==> config.mk <==
export PLATFORM = asap7
export DESIGN_NAME = memif_master_flat
export DESIGN_NICKNAME = d
export VERILOG_FILES = /design/src/rtl/memif_master_if.sv /design/src/rtl/memif_master.sv /design/src/flat_wrapper.sv
export SDC_FILE = /design/constraint.sdc
export NUM_CORES = 1
export LEC_CHECK = 0
export ABC_AREA = 1
export ABC_CLOCK_PERIOD_IN_PS = 1210
export BUFFER_PORTS_ARGS = -buffer_cell BUFx4_ASAP7_75t_R
export CAP_MARGIN = 30
export CORE_MARGIN = 0.5
export CORE_UTILIZATION = 40
export CORNER = WC
export CTS_CLUSTER_DIAMETER = 10
export DETAILED_ROUTE_END_ITERATION = 10
export PLACE_DENSITY = 0.71
export SLEW_MARGIN = 25
export SYNTH_ARGS = -nofsm -noshare
export SYNTH_HDL_FRONTEND = slang
export SYNTH_SLANG_ARGS = --single-unit
==> constraint.sdc <==
# times in ps, capacitances in fF
create_clock -name clk -period 1210 [get_ports clk]
set_input_delay 60.5 -clock clk [delete_from_list [all_inputs] [get_ports clk]]
set_output_delay 60.5 -clock clk [all_outputs]
set_load 1 [all_outputs]
==> src/rtl/memif_master_if.sv <==
// Master-side bundle of the memif link plus the local source/sink RAM ports.
interface memif_master_if #(
  parameter int WORD_WIDTH = 36,
  parameter int ADDR_WIDTH = 10
);
  localparam int PACKET_WIDTH = WORD_WIDTH + 4;
  localparam int COUNT_WIDTH  = ADDR_WIDTH + 1;

  logic [COUNT_WIDTH-1:0]  src_addr;
  logic [WORD_WIDTH-1:0]   src_data;
  logic [COUNT_WIDTH-1:0]  dst_addr;
  logic [WORD_WIDTH-1:0]   dst_data;
  logic                    dst_wr_enable;
  logic                    link_reset;
  logic                    link_dataReady;
  logic [PACKET_WIDTH-1:0] link_outPacket;
  logic [PACKET_WIDTH-1:0] link_inPacket;

  modport master (
    output src_addr, dst_addr, dst_data, dst_wr_enable,
    output link_reset, link_dataReady, link_outPacket,
    input  src_data, link_inPacket
  );

  modport slave (
    input  src_addr, dst_addr, dst_data, dst_wr_enable,
    input  link_reset, link_dataReady, link_outPacket,
    output src_data, link_inPacket
  );
endinterface

==> src/rtl/memif_master.sv <==
// memif initiator: frames one read/write transaction into slotted packets and
// captures the target's returned words into a local sink RAM.
module memif_master #(
  parameter int WORD_WIDTH   = 36,
  parameter int ADDR_WIDTH   = 10,
  parameter int PACKET_WIDTH = WORD_WIDTH + 4,
  parameter int COUNT_WIDTH  = ADDR_WIDTH + 1,
  parameter int STROBE_GAP   = 3
) (
  input  logic                   clk,
  input  logic                   reset,
  input  logic                   start,
  input  logic [ADDR_WIDTH-1:0]  rd_base,
  input  logic [ADDR_WIDTH-1:0]  wr_base,
  input  logic [COUNT_WIDTH-1:0] count,
  input  logic                   write_en,
  output logic                   busy,
  output logic                   done,
  output logic                   rx_error,
  memif_master_if.master         bus
);
  localparam int SW = (STROBE_GAP > 0) ? $clog2(STROBE_GAP + 1) : 1;
  localparam logic [SW-1:0] LAST_SLOT = SW'(STROBE_GAP);
  localparam logic [SW-1:0] SLOT_ONE = SW'(1);
  localparam logic [COUNT_WIDTH-1:0] IDX_ONE = COUNT_WIDTH'(1);
  localparam int H  = WORD_WIDTH / 2;
  localparam int PH = PACKET_WIDTH / 2;

  typedef enum logic [1:0] {IDLE, SEND_RD, SEND_WR, SEND_DATA} state_t;

  state_t                  state, state_nxt;
  logic [SW-1:0]           slot, slot_nxt;
  logic [COUNT_WIDTH-1:0]  idx, idx_nxt, idx_inc, cnt_q;
  logic [ADDR_WIDTH-1:0]   rd_q, wr_q;
  logic                    we_q, done_nxt, rx_err_nxt, strobe, cap_en, pkt_ok;
  logic [PACKET_WIDTH-1:0] out_pkt;

  function automatic logic [PACKET_WIDTH-1:0] pack(input logic [WORD_WIDTH-1:0] w);
    return {2'b01, w[WORD_WIDTH-1:H], 2'b10, w[H-1:0]};
  endfunction

  assign idx_inc = idx + IDX_ONE;

  always_comb begin
    state_nxt  = state;
    slot_nxt   = slot;
    idx_nxt    = idx;
    done_nxt   = 1'b0;
    rx_err_nxt = rx_error;
    cap_en     = 1'b0;
    strobe     = (state != IDLE) && (slot == LAST_SLOT);
    case (state)
      IDLE: if (start) begin
        state_nxt  = SEND_RD;
        idx_nxt    = '0;
        rx_err_nxt = 1'b0;
      end
      SEND_RD: if (strobe) state_nxt = SEND_WR;
      SEND_WR: begin
        // word 0 comes back on the write-address strobe
        cap_en = strobe && (cnt_q != '0);
        if (strobe) begin
          state_nxt = (cnt_q == '0) ? IDLE : SEND_DATA;
          done_nxt  = (cnt_q == '0);
        end
      end
      SEND_DATA: begin
        // the final strobe's returned word lies past the range and is dropped
        cap_en = strobe && (idx_inc < cnt_q);
        if (strobe) begin
          idx_nxt = idx_inc;
          if (idx_inc == cnt_q) begin
            state_nxt = IDLE;
            idx_nxt   = '0;
            done_nxt  = 1'b1;
          end
        end
      end
      default: state_nxt = IDLE;
    endcase
    slot_nxt = (state == IDLE || strobe) ? '0 : slot + SLOT_ONE;
    if (cap_en && !pkt_ok) rx_err_nxt = 1'b1;
  end

  always_comb begin
    out_pkt = '0;
    case (state)
      SEND_RD:   out_pkt = pack(WORD_WIDTH'(rd_q));
      SEND_WR:   out_pkt = pack(WORD_WIDTH'(wr_q));
      SEND_DATA: out_pkt = we_q ? pack(bus.src_data) : '0;
      default:   out_pkt = '0;
    endcase
  end

  always_ff @(posedge clk or posedge reset) begin
    if (reset) begin
      state    <= IDLE;
      slot     <= '0;
      idx      <= '0;
      done     <= 1'b0;
      rx_error <= 1'b0;
    end else begin
      state    <= state_nxt;
      slot     <= slot_nxt;
      idx      <= idx_nxt;
      done     <= done_nxt;
      rx_error <= rx_err_nxt;
    end
  end

  always_ff @(posedge clk or posedge reset) begin
    if (reset) begin
      rd_q  <= '0;
      wr_q  <= '0;
      cnt_q <= '0;
      we_q  <= 1'b0;
    end else if (state == IDLE && start) begin
      rd_q  <= rd_base;
      wr_q  <= wr_base;
      cnt_q <= count;
      we_q  <= write_en;
    end
  end

  assign pkt_ok = (bus.link_inPacket[PACKET_WIDTH-1:PACKET_WIDTH-2] == 2'b01) &&
                  (bus.link_inPacket[PH-1:PH-2] == 2'b10);

  assign busy               = (state != IDLE);
  assign bus.link_reset     = (state == IDLE);
  assign bus.link_dataReady = strobe;
  assign bus.link_outPacket = out_pkt;
  assign bus.src_addr       = idx;
  assign bus.dst_wr_enable  = cap_en;
  assign bus.dst_addr       = (state == SEND_DATA) ? idx_inc : '0;
  assign bus.dst_data       = {bus.link_inPacket[PACKET_WIDTH-3:PH], bus.link_inPacket[PH-3:0]};
endmodule
==> src/flat_wrapper.sv <==
// flat-port wrapper written by rule: the top's interface ports become plain ports
module memif_master_flat 
#(
  parameter int WORD_WIDTH   = 36,
  parameter int ADDR_WIDTH   = 10,
  parameter int PACKET_WIDTH = WORD_WIDTH + 4,
  parameter int COUNT_WIDTH  = ADDR_WIDTH + 1,
  parameter int STROBE_GAP   = 3
)
  (clk, reset, start, rd_base, wr_base, count, write_en, busy, done, rx_error, bus_src_addr, bus_dst_addr, bus_dst_data, bus_dst_wr_enable, bus_link_reset, bus_link_dataReady, bus_link_outPacket, bus_src_data, bus_link_inPacket);
  memif_master_if #(.WORD_WIDTH(WORD_WIDTH), .ADDR_WIDTH(ADDR_WIDTH)) bus_i ();
  input  logic clk;
  input  logic reset;
  input  logic start;
  input  logic [ADDR_WIDTH-1:0] rd_base;
  input  logic [ADDR_WIDTH-1:0] wr_base;
  input  logic [COUNT_WIDTH-1:0] count;
  input  logic write_en;
  output logic busy;
  output logic done;
  output logic rx_error;
  output wire logic [$bits(bus_i.src_addr)-1:0] bus_src_addr;
  output wire logic [$bits(bus_i.dst_addr)-1:0] bus_dst_addr;
  output wire logic [$bits(bus_i.dst_data)-1:0] bus_dst_data;
  output wire logic [$bits(bus_i.dst_wr_enable)-1:0] bus_dst_wr_enable;
  output wire logic [$bits(bus_i.link_reset)-1:0] bus_link_reset;
  output wire logic [$bits(bus_i.link_dataReady)-1:0] bus_link_dataReady;
  output wire logic [$bits(bus_i.link_outPacket)-1:0] bus_link_outPacket;
  input wire logic [$bits(bus_i.src_data)-1:0] bus_src_data;
  input wire logic [$bits(bus_i.link_inPacket)-1:0] bus_link_inPacket;
  assign bus_src_addr = bus_i.src_addr;
  assign bus_dst_addr = bus_i.dst_addr;
  assign bus_dst_data = bus_i.dst_data;
  assign bus_dst_wr_enable = bus_i.dst_wr_enable;
  assign bus_link_reset = bus_i.link_reset;
  assign bus_link_dataReady = bus_i.link_dataReady;
  assign bus_link_outPacket = bus_i.link_outPacket;
  assign bus_i.src_data = bus_src_data;
  assign bus_i.link_inPacket = bus_link_inPacket;
  memif_master #(.WORD_WIDTH(WORD_WIDTH), .ADDR_WIDTH(ADDR_WIDTH), .PACKET_WIDTH(PACKET_WIDTH), .COUNT_WIDTH(COUNT_WIDTH), .STROBE_GAP(STROBE_GAP)) u_core (.clk(clk), .reset(reset), .start(start), .rd_base(rd_base), .wr_base(wr_base), .count(count), .write_en(write_en), .busy(busy), .done(done), .rx_error(rx_error), .bus(bus_i));
endmodule
=== Word level (Yosys, flattened, before mapping) ===
Cells that the tools add are included.

* Word-level logic and storage cells: 65
* Output and inout bits: 104
* Input port bits: 111
* Bits in registers: 49

* Equality and inequality tests: 12
* Add/subtract/negate cells: 2
* Multiplexer cells: 23
* Reductions and logical operators: 18
* Magnitude comparators: 1

{| class="wikitable"
|+ Operators by type and width
! operator !! count
|-
| one-hot mux 40 bit (3 select lines) || 1
|-
| two-way mux 11 bit || 4
|-
| two-way mux 39 bit || 1
|-
| one-hot mux 11 bit (2 select lines) || 1
|-
| two-way mux 2 bit || 7
|-
| adder 11 x 1 -> 11 bit, second input constant || 1
|-
| equality test 11 bit || 1
|-
| logical NOT 11 bit || 1
|-
| less-than comparator 11 bit || 1
|-
| nonzero test 11 bit || 1
|-
| equality test 2 bit, second input constant || 4
|-
| inequality test 2 bit, second input constant || 4
|-
| one-hot mux 2 bit (4 select lines) || 1
|-
| nonzero test 2 bit || 4
|-
| logical AND 1 bit || 6
|-
| two-way mux 1 bit || 6
|-
| AND reduction 5 bit || 1
|-
| equality test 2 x 1 -> 1 bit, second input constant || 2
|-
| one-hot mux 1 bit (2 select lines) || 2
|-
| AND reduction 3 bit || 1
|-
| adder 2 x 1 -> 2 bit, second input constant || 1
|-
| logical NOT 2 bit || 1
|-
| inequality test 2 x 1 -> 1 bit, second input constant || 1
|-
| AND reduction 2 bit || 1
|-
| 2 further kinds || 2
|}

=== Logic depth before layout (Yosys ltp) ===
Gate-level depths: netlist of the first run.

* Depth in word-level cells: 7
* Depth in mapped cells: 14
* Gate-level depth less buffers: 13

=== Worst setup path after synthesis of the first run ===
No wires, ideal clock.

* Kind: reg2out
* Start: register u_core.idx[1] (netlist: u_core.bus.src_addr[1])
* End: output bus_dst_wr_enable
* Stages on the path, launching flop included: 12
* Required time: 1,149.5 ps
* Setup slack: 658.6 ps
* Data arrival time: 490.9 ps
* Path buffers: 0
* Cell sequence: DFFASRHQNx1 > NOR2x2 > NAND2x2 > NOR2x2 > XOR2x2 > XNOR2x1 > NOR2x2 > NAND3x2 > NOR2x1 > NOR2x1 > OAI21x1 > INVx1

* Word-level cells in the longest chain between the ends: 4

{| class="wikitable"
|+ RTL lines
! what !! line !! text
|-
| start: declaration || memif_master.sv:33 || <nowiki>logic [COUNT_WIDTH-1:0] idx, idx_nxt, idx_inc, cnt_q;</nowiki>
|-
| start signal: assignment || memif_master.sv:105 || <nowiki>idx <= idx_nxt;</nowiki>
|-
| adder 11 x 1 -> 11 bit || memif_master.sv:42 || <nowiki>assign idx_inc = idx + IDX_ONE;</nowiki>
|-
| less-than comparator 11 bit || memif_master.sv:69 || <nowiki>cap_en = strobe && (idx_inc < cnt_q);</nowiki>
|-
| logical AND 1 bit || memif_master.sv:69 ||
|-
| one-hot mux 1 bit (2 select lines) || memif_master.sv:52 || <nowiki>case (state)</nowiki>
|-
| end: declaration || flat_wrapper.sv:25 || <nowiki>output wire logic [$bits(bus_i.dst_wr_enable)-1:0] bus_dst_wr_enable;</nowiki>
|}

Every way passes these cells.

=== Worst setup path in the final report of the first run ===
* Start: register u_core.idx[0] (netlist: u_core.bus.src_addr[0])
* End: output bus_dst_wr_enable

Same word-level chain as after synthesis.

==> results.cfg, run 1 <==
[route]
avgRoutedWirePerCell_um = 1.79
wirelength_um = 1220
drc = 0
ant_nets = 0
firstDrtPassIters = 4
via_per_inst = 6.29
drt_iter0_markers = 92
vias = 4291

[timing]
finalClockSkew_ps = 6.85
tightest_slew_ps = 204
min_period_over_period = 0.625
setup_tns_ps = 0
finalSetupViolations = 0
slew_headroom = 0.362
min_period_ps = 757
slew_viol_final = 0
max_freq_mhz = 1320
final_hold_viol_count = 0
holdWs_ps = 6.15
rsz0062_at_grt = false

[logic_synthesis]
syn_avg_cell_area_um2 = 0.121
ys_types = 32
postSynthCellCount = 452
synth_seq_cells = 49
yosysSeqAreaShare = 0.339
syn-cell-area_um2 = 54.8
ys_warn_count = 1

[floorplanning]
fp.dieW_um = 12.7
start_util = 0.406
io_pins = 215
rows = 43
dieArea_um2 = 161
chipHeight_um = 12.7
core_area_um2 = 135

[worst_setup_path]
cp_common_cell = NOR2x2
cp.required_ps = 1150
arrival_ps = 696
critical_path.top_delay_family = simple AND/OR/NAND/NOR gates
slowest_stage = DFFASRHQNx1
slowest_delay_ps = 143
worst-path-buf-inv = 2
reg2reg_slack_ps = 587
worst_setup_path_start_kind = register
cp_max_fo = 7
path_cells = NOR2x2, NAND2x2, NOR2x2, XOR2x2, XNOR2x1, NOR2x2, NAND3x2, NOR2x1, NOR2x1, OAI21x1, INVx1, BUFx4
worstSetupPathType = reg2out
endpoint_kind = output pin

[grt]
grt_pass1_wl_um = 2000
overflow = 0
grt_pass1_vias = 4305
grt_max_degree = 67
track_usage = 0.0947

[finish]
n_fill_cell = 755
syn_to_final_growth_pct = 29.3
layout-drive-gt1-share = 0.339
stdcell_count = 682
diodes = 0
nets = 706
design_area_um2 = 70.9

[clock_tree]
root_buffer = BUFx4
cts_setup_buffers = 0
worstSkewPairLatency_ps = 88
cts-htree-levels = 2
clk_pin_slew_ps = 48
clk_path_buf_depth = 2
cts_tree = built
cts_inserted_buffers = 5
clkSinkCount = 49

[outcome]
status = finished, final reports clean

[place]
placed_area_um2 = 69.9
hpwl_um = 1000
gp_congestion = 0.627
dp.cells = 673
port_buffers = 140

[run]
drv_cap = 0

[pwr]
ir_drop_uv = 1150
leakagePower_uw = 0.886
powerDensity_nw_per_um2 = 2970

[worst_hold_path]
hold_class = in2reg
[registers in the layout, summed over array words and instances (netlist names)]
register,flops
u_core.done,1
u_core.wr_q,10
u_core.we_q,1
u_core.cnt_q,11
u_core.bus.src_addr,11
u_core.rd_q,10
u_core.rx_error,1
u_core.state,2
u_core.slot,2
[per-layer routing]
layer | routed length (um) | vias to the layer above | part of all wire | track usage
M1 | - | 1645 | - | -
M6 | 0 | 0 | 0 | 0.000821
M2 | 442 | 2238 | 0.36 | 0.207
M3 | 591 | 271 | 0.48 | 0.191
M5 | 66 | 6 | 0.054 | 0.0321
M7 | 0 | - | 0 | 0
M4 | 121 | 131 | 0.099 | 0.0322
[what timing repair did]
action                                 4_1_cts  5_1_grt
hold buffers                                 1        0
gates resized for setup                      0        0
endpoints found under the hold margin       11        0
[through the flow]
step	util	total power, uW	setup slack [ps]
3_3_place_gp	0.516	188	565
6_report	0.526	210	453
3_5_place_dp	0.519	190	556
5_1_grt	0.526	220	423
4_1_cts	0.526	211	452
2_1_floorplan	-	162	659
[worst reg2reg max path: cells and delay by family (launching register included)]
family | cells | stage delay (ps)
xor gates and xnor gates | 2 | 109
DFF | 1 | 143
and+or+nand+nor | 7 | 300
AOI/OAI and AO/OA | 2 | 40
[logic make-up after synthesis]
kind of cell | after synthesis | share of synthesized area
flip-flops | 49 | 0.339
other | 2 | 0.00160
adder cells (fa/ha/maj) | 2 | 0.00479
XOR/XNOR | 7 | 0.0208
buffers and inverters | 119 | 0.130
AND/OR/NAND/NOR | 178 | 0.320
AO/OA/AOI/OAI | 95 | 0.184
[layout by cell type, fill, tap and decap left out]
cell type and n:
OAI21x1 23, AND4x1 1, AOI211x1 2, NAND3x2 2, INVx1 54, BUFx5 1
BUFx6f 2, OAI22x1 1, NOR2x2 11, NAND2x1 29, AO21x1 45, BUFx4 145
AO221x1 6, XNOR2x2 1, OA21x2 2, INVx2 4, TIELOx1 2, MAJx2 2
NAND3x1 3, AND2x2 15, AOI21x1 12, AO32x1 4, DFFASRHQNx1 49, INVx8 1
NOR2x1 63, NOR3x1 6, NAND2x2 4, INVx6 1, AND3x1 38, XNOR2x1 1
AND5x1 1, XOR2x2 5, TIEHIx1 49, BUFx2 5, INVx5 1, OR3x1 5
[cell usage after synthesis (all sizes together)]
cell type	count	area share
MAJ	2	0.0048
NOR3	6	0.018
AOI211	2	0.0064
OAI22	1	0.0027
OAI21	23	0.049
NAND3	5	0.019
INV	58	0.047
OA21	2	0.0037
AO221	6	0.016
TIEHI	1	0.00080
OR3	5	0.0080
AND3	38	0.061
AO21	45	0.072
NOR2	74	0.13
AO32	4	0.0085
XOR2	5	0.015
TIELO	1	0.00080
XNOR2	2	0.0061
BUF	61	0.083
AND4	1	0.0019
AND2	15	0.024
NAND2	33	0.057
AND5	1	0.0021
AOI21	12	0.026
DFFASRHQN	49	0.34
[power by group]
group,internal [uW],total (uW),leakage [uW],switching [uW]
sequential,54.3,72.0,0.107,17.6
combinational,58.2,117,0.764,57.6
clock,7.53,21.7,0.0150,14.1
total,120,210,0.886,89.3
[path summary, 6_finish.rpt]
path | from | endpoint | depth (start not counted)
worst max-delay path | u_core.bus.src_addr[0]$_DFFE_PP0P_ | bus_dst_wr_enable | 12
worst min-delay path | wr_base[9] | u_core.wr_q[9]$_DFFE_PP0P_ | 2
worst max register to register | u_core.bus.src_addr[0]$_DFFE_PP0P_ | u_core.state[0]$_DFFE_PP0P_ | 11
worst min register to register | u_core.slot[0]$_DFF_PP0_ | u_core.slot[1]$_DFF_PP0_ | 2
max in group asynchronous | reset | u_core.state[1]$_DFFE_PP0P_ | 6
min in group asynchronous | reset | u_core.cnt_q[6]$_DFFE_PP0P_ | 3
[area by class of cell]
type	count	area (um2)	area share
tie	51	2.23	0.0315
timing repair buffer	148	15.1	0.213
tap	86	2.51	0.0354
multi-input combinational	282	29.0	0.409
clock buffer	5	0.510	0.00720
clock inverter	3	0.365	0.00514
inverter	58	2.60	0.0366
sequential	49	18.6	0.262
Power figures use the tool's default switching activity.
==> run 2: changes to the inputs <==
ABC_AREA = 0   (was 1)
ABC_CLOCK_PERIOD_IN_PS = 620   (was 1210)
PLACE_DENSITY = 0.73   (was 0.71)
clock period = 620 ps   (was 1210 ps; I/O delays follow)
==> results.cfg, run 2 <==
[floorplanning]
chipHeight_um = 12.8
io_pins = 215
rows = 43
core_area_um2 = 136
dieArea_um2 = 164
fp.dieW_um = 12.8
start_util = 0.409

[worst_hold_path]
hold_class = in2async

[logic_synthesis]
ys_warn_count = 1
async_reset_ff_frac = 1.00
syn_avg_cell_area_um2 = 0.126
syn-cell-area_um2 = 55.7
synthTopCellsByArea = DFFASRHQNx1 33%, OA21x2 9.3%, BUFx2 8.1%, AND3x1 5.8%, OR2x2 3.8%
synth.most_common_cell = BUFx2
yosysSeqAreaShare = 0.333
ys.flop_type = DFFASRHQNx1
synth_common_cells = 62 x BUFx2, 51 x OA21x2, 49 x DFFASRHQNx1
yosys.area.top_type_share = 0.333
ys_types = 36
synth_area_leader_cell = DFFASRHQNx1
synth_seq_cells = 49
postSynthCellCount = 442

[place]
port_buffers = 140
dp.cells = 659
hpwl_um = 1020
gp_congestion = 0.575
place_ws_ps = 53.1

[clock_tree]
cts_inserted_buffers = 5
cts-htree-levels = 2
clkSinkCount = 49
clk_path_buf_depth = 2
root_buffer = BUFx4
cts_tree = built
worstSkewPairLatency_ps = 83
clk_pin_slew_ps = 42

[route]
avgRoutedWirePerCell_um = 1.90
wirelength_um = 1350
drc = 0
vias = 4726
firstDrtPassIters = 4
ant_nets = 0
drt_iter0_markers = 77
via_per_inst = 6.66

[finish]
layout-drive-gt1-share = 0.529
syn_to_final_growth_pct = 34.1
nets = 734
multiInputGateArea_um2 = 29.4
final_cell_mix = 144 x BUFx4, 51 x OA21x2, 49 x DFFASRHQNx1, 49 x TIEHIx1, 45 x BUFx2
final_common_cell = BUFx4
final_util = 0.549
diodes = 0
n_fill_cell = 669
stdcell_count = 710
regArea_um2 = 18.6

[grt]
track_usage = 0.0978
grt_max_degree = 37
grt_pass1_vias = 4352
overflow = 0
grt_pass1_wl_um = 2090

[timing]
max_freq_mhz = 1650
rsz0062_at_grt = false
min_period_over_period = 0.977
setup_tns_ps = 0
finalSetupViolations = 0
finalClockSkew_ps = 5.42
slew_viol_final = 0
min_period_ps = 606
tightest_slew_ps = 215
slew_headroom = 0.329
layout_setup_ws_ps = 14.2
final_hold_viol_count = 0

[outcome]
status = finished, final reports clean

[worst_setup_path]
cp.required_ps = 589
endpoint_kind = output pin
cp_max_fo = 5
worstSetupPathType = reg2out
worst_setup_path_start_kind = register
arrival_ps = 575

[pwr]
ir_drop_uv = 854
leakagePower_uw = 1.16
powerDensity_nw_per_um2 = 1520

[run]
drv_cap = 0
==> run 2: changes by cell type after synthesis, moves of 11 or more <==
cell and change:
NOR2x1 -53, OA21x2 +49, AO21x1 -42, OR2x2 +24, AO22x1 +15, INVx1 -13
NOR2x2 -11, OR4x1 +11
==> run 2: cells by family after synthesis <==
| logic type | share of synthesized area |
|---|---|
| adders and majority gates | 0.00236 |
| xor gates and xnor gates | 0.0374 |
| other | 0.00157 |
| AOI/OAI and AO/OA | 0.244 |
| and+or+nand+nor | 0.243 |
| buffers and inverters | 0.138 |
| DFF | 0.333 |
==> run 2: final cells by class <==
class / count / share of cell area
Clock buffer: 8 / 0.0142
Inverter: 42 / 0.0250
Multi-Input combinational cell: 275 / 0.394
Sequential cell: 49 / 0.249
Tap cell: 86 / 0.0336
Tie cell: 51 / 0.0299
Timing Repair Buffer: 199 / 0.255
==> run 2: path summary, 6_finish.rpt <==
path                                                 endpoint  slack [ps]  cells after the start                               start
max in group asynchronous         u_core.cnt_q[7]$_DFFE_PP0P_         446                      3                               reset
min in group clk                  u_core.cnt_q[3]$_DFFE_PP0P_          12                      3                            count[3]
max reg2reg                u_core.bus.src_addr[8]$_DFFE_PP0P_          55                      9  u_core.bus.src_addr[2]$_DFFE_PP0P_
max                                         bus_dst_wr_enable          14                      9  u_core.bus.src_addr[2]$_DFFE_PP0P_
min reg2reg                        u_core.rd_q[6]$_DFFE_PP0P_         109                      2          u_core.rd_q[6]$_DFFE_PP0P_
min                                u_core.wr_q[7]$_DFFE_PP0P_           4                      2                               reset
==> run 2: metal layers <==
| layer | global-route usage | wire length (um) | up-vias | part of all wire |
|---|---|---|---|---|
| M1 | - | - | 1788 | - |
| M2 | 0.223 | 492 | 2454 | 0.37 |
| M3 | 0.193 | 631 | 367 | 0.47 |
| M4 | 0.0340 | 174 | 109 | 0.13 |
| M5 | 0.0266 | 48 | 8 | 0.036 |
| M6 | 0.00202 | 0 | 0 | 0 |
| M7 | 0 | 0 | - | 0 |
==> run 2: timing repair <==
action / CTS / global route
resized for setup: 7 / 11
pin swaps: 4 / 4
endpoints found under the setup margin: 1 / 1
hold buffers: 32 / 0
endpoints found under the hold margin: 32 / 0
setup buffers: 8 / 3
==> run 2: power by group <==
part	internal, uW	total, uW	switching [uW]
clock network	25.2	48.6	23.4
registers	47.8	47.9	0.0000000000000603
logic	10.5	17.0	5.50
==> run 2: worst max-delay path: stages (launching register included) <==
cell         delay, ps
DFFASRHQNx1        106
OR4x2               94
BUFx6f              37
BUFx6f              25
OA21x2              35
OR3x1               45
AO221x1             52
AND4x1              29
AO22x2              41
BUFx6f              26
==> run 2: through the flow <==
stage / cell area, um2 / power (uW) / hold WS, ps
2_1_floorplan: 57.9 / 56.8 / 45.8
6_report: 74.7 / 114 / 4.49
5_1_grt: 74.7 / 117 / 3.98
3_3_place_gp: 70.0 / 63.7 / 62.0
4_1_cts: 74.2 / 114 / 3.66
3_5_place_dp: 70.0 / 63.7 / 62.0
==> run 3: changes to the inputs <==
CELL_PAD_IN_SITES_DETAIL_PLACEMENT = 1   (was default)
CELL_PAD_IN_SITES_GLOBAL_PLACEMENT = 2   (was default)
CORE_UTILIZATION = 25   (was 40)
PLACE_DENSITY = default   (was 0.73)
PLACE_DENSITY_LB_ADDON = 0.1   (was default)
==> results.cfg, run 3 (synthesis gave the netlist of run 2 again) <==
[outcome]
status = finished, final reports clean

[route]
wl_m4_um = 84
via_per_inst = 6.43
wl_m2_um = 655
drc = 0
ant_nets = 0
firstDrtPassIters = 3
dr_wl_m3_um = 766
vias = 4874
dr.max_layer_used = M6
drt_iter0_markers = 148
wirelength_um = 1600
avgRoutedWirePerCell_um = 2.12

[clock_tree]
cts_inserted_buffers = 5
clkSinkCount = 49
clk_pin_slew_ps = 48
worstSkewPairLatency_ps = 89
root_buffer = BUFx4
cts-htree-levels = 2
cts_tree = built
clk_path_buf_depth = 2

[floorplanning]
dieArea_um2 = 254
start_util = 0.253
rows = 55
chipHeight_um = 15.9
core_area_um2 = 221
io_pins = 215
fp.dieW_um = 15.9

[grt]
grt_pass1_vias = 4738
overflow = 0
grt_pass1_wl_um = 2400
track_usage = 0.0766
grt_max_degree = 46

[run]
drv_cap = 0

[finish]
final_cell_mix = 144 x BUFx4, 71 x BUFx2, 51 x OA21x2
syn_to_final_growth_pct = 38.6
nets = 758
stdcell_count = 758
final_common_cell = BUFx4
layout-drive-gt1-share = 0.546
diodes = 0
design_area_um2 = 77.2

[place]
hpwl_um = 1220
placed_area_um2 = 71.2
port_buffers = 140
dp.cells = 686
gp_congestion = 0.545
place_ws_ps = 47.4

[pwr]
leakagePower_uw = 1.19
p_total_uw = 113
powerDensity_nw_per_um2 = 1470
ir_drop_uv = 649

[timing]
rsz0062_at_grt = true
tightest_slew_ps = 165
layout_setup_ws_ps = 8.32
min_period_ps = 612
finalSetupViolations = 0
setup_tns_ps = 0
final_hold_viol_count = 0
slew_headroom = 0.486
max_freq_mhz = 1630
min_period_over_period = 0.987
finalClockSkew_ps = 5.76
slew_viol_final = 0

[worst_setup_path]
arrival_ps = 581
path_cells = BUFx3, OR5x1, OR4x1, OA21x2, AO221x1, AO31x2, AO22x2, BUFx6f
slowest_stage = DFFASRHQNx1
cp_max_fo = 3
endpoint_kind = output pin
slowest_delay_ps = 116
worst_setup_path_start_kind = register
worstSetupPathType = reg2out
cp.required_ps = 589

[worst_hold_path]
hold_class = in2reg
==> run 3: final timing paths <==
path | from | end | slack (ps) | cells past startpoint
worst min-delay path | rd_base[2] | u_core.rd_q[2]$_DFFE_PP0P_ | 6 | 3
max in group asynchronous | reset | u_core.cnt_q[9]$_DFFE_PP0P_ | 467 | 6
worst max-delay path | u_core.bus.src_addr[4]$_DFFE_PP0P_ | bus_dst_wr_enable | 8 | 8
min in group asynchronous | reset | u_core.wr_q[6]$_DFFE_PP0P_ | 15 | 4
worst min register to register | u_core.rd_q[2]$_DFFE_PP0P_ | u_core.rd_q[2]$_DFFE_PP0P_ | 108 | 2
worst max register to register | u_core.bus.src_addr[2]$_DFFE_PP0P_ | u_core.bus.src_addr[9]$_DFFE_PP0P_ | 63 | 7
==> run 3: cell type report <==
cell class              instances  area [um2]
clock buffers                   6       0.685
clock inverters                 2       0.219
fillers                      1357         143
inverters                      42        1.87
multi-input cells             275        29.4
flip-flops and latches         49        18.6
well taps                     110        3.21
tie cells                      51        2.23
repair buffers                223        21.0
==> run 3: where the power goes <==
part	leakage, uW	switching (uW)	internal [uW]
Sequential	0.111	0.0000000000000659	47.7
Clock	0.0154	28.2	17.6
Combinational	1.06	6.07	12.3
Total	1.19	34.2	77.7
==> run 3: per-stage QoR <==
stage	utilization	hold WS [ps]
floorplan	-	45.8
global placement	0.321	62.0
detailed placement	0.323	62.0
CTS	0.343	0.736
global route	0.350	0.0426
finish	0.350	6.28
==> run 3: critical path: cells and delay by family, from the launching register on <==
kind	cells	cell delay, ps
buffers and inverters	2	68
flip-flops	1	116
AND/OR/NAND/NOR	2	146
AO/OA/AOI/OAI	4	160
==> run 3: layer usage <==
layer	global-route usage	vias up
M5	0.0234	26
M6	0.00338	0
M7	0	-
M4	0.0182	134
M3	0.150	225
M2	0.180	2653
M1	-	1836
==> run 3: timing repair <==
action | 4_1_cts | 5_1_grt
hold buffers | 34 | 21
hold endpoints to repair | 41 | 21
gates resized for setup | 16 | 1
pin swaps | 7 | 0
setup endpoints to repair | 1 | 1
setup buffers | 9 | 0
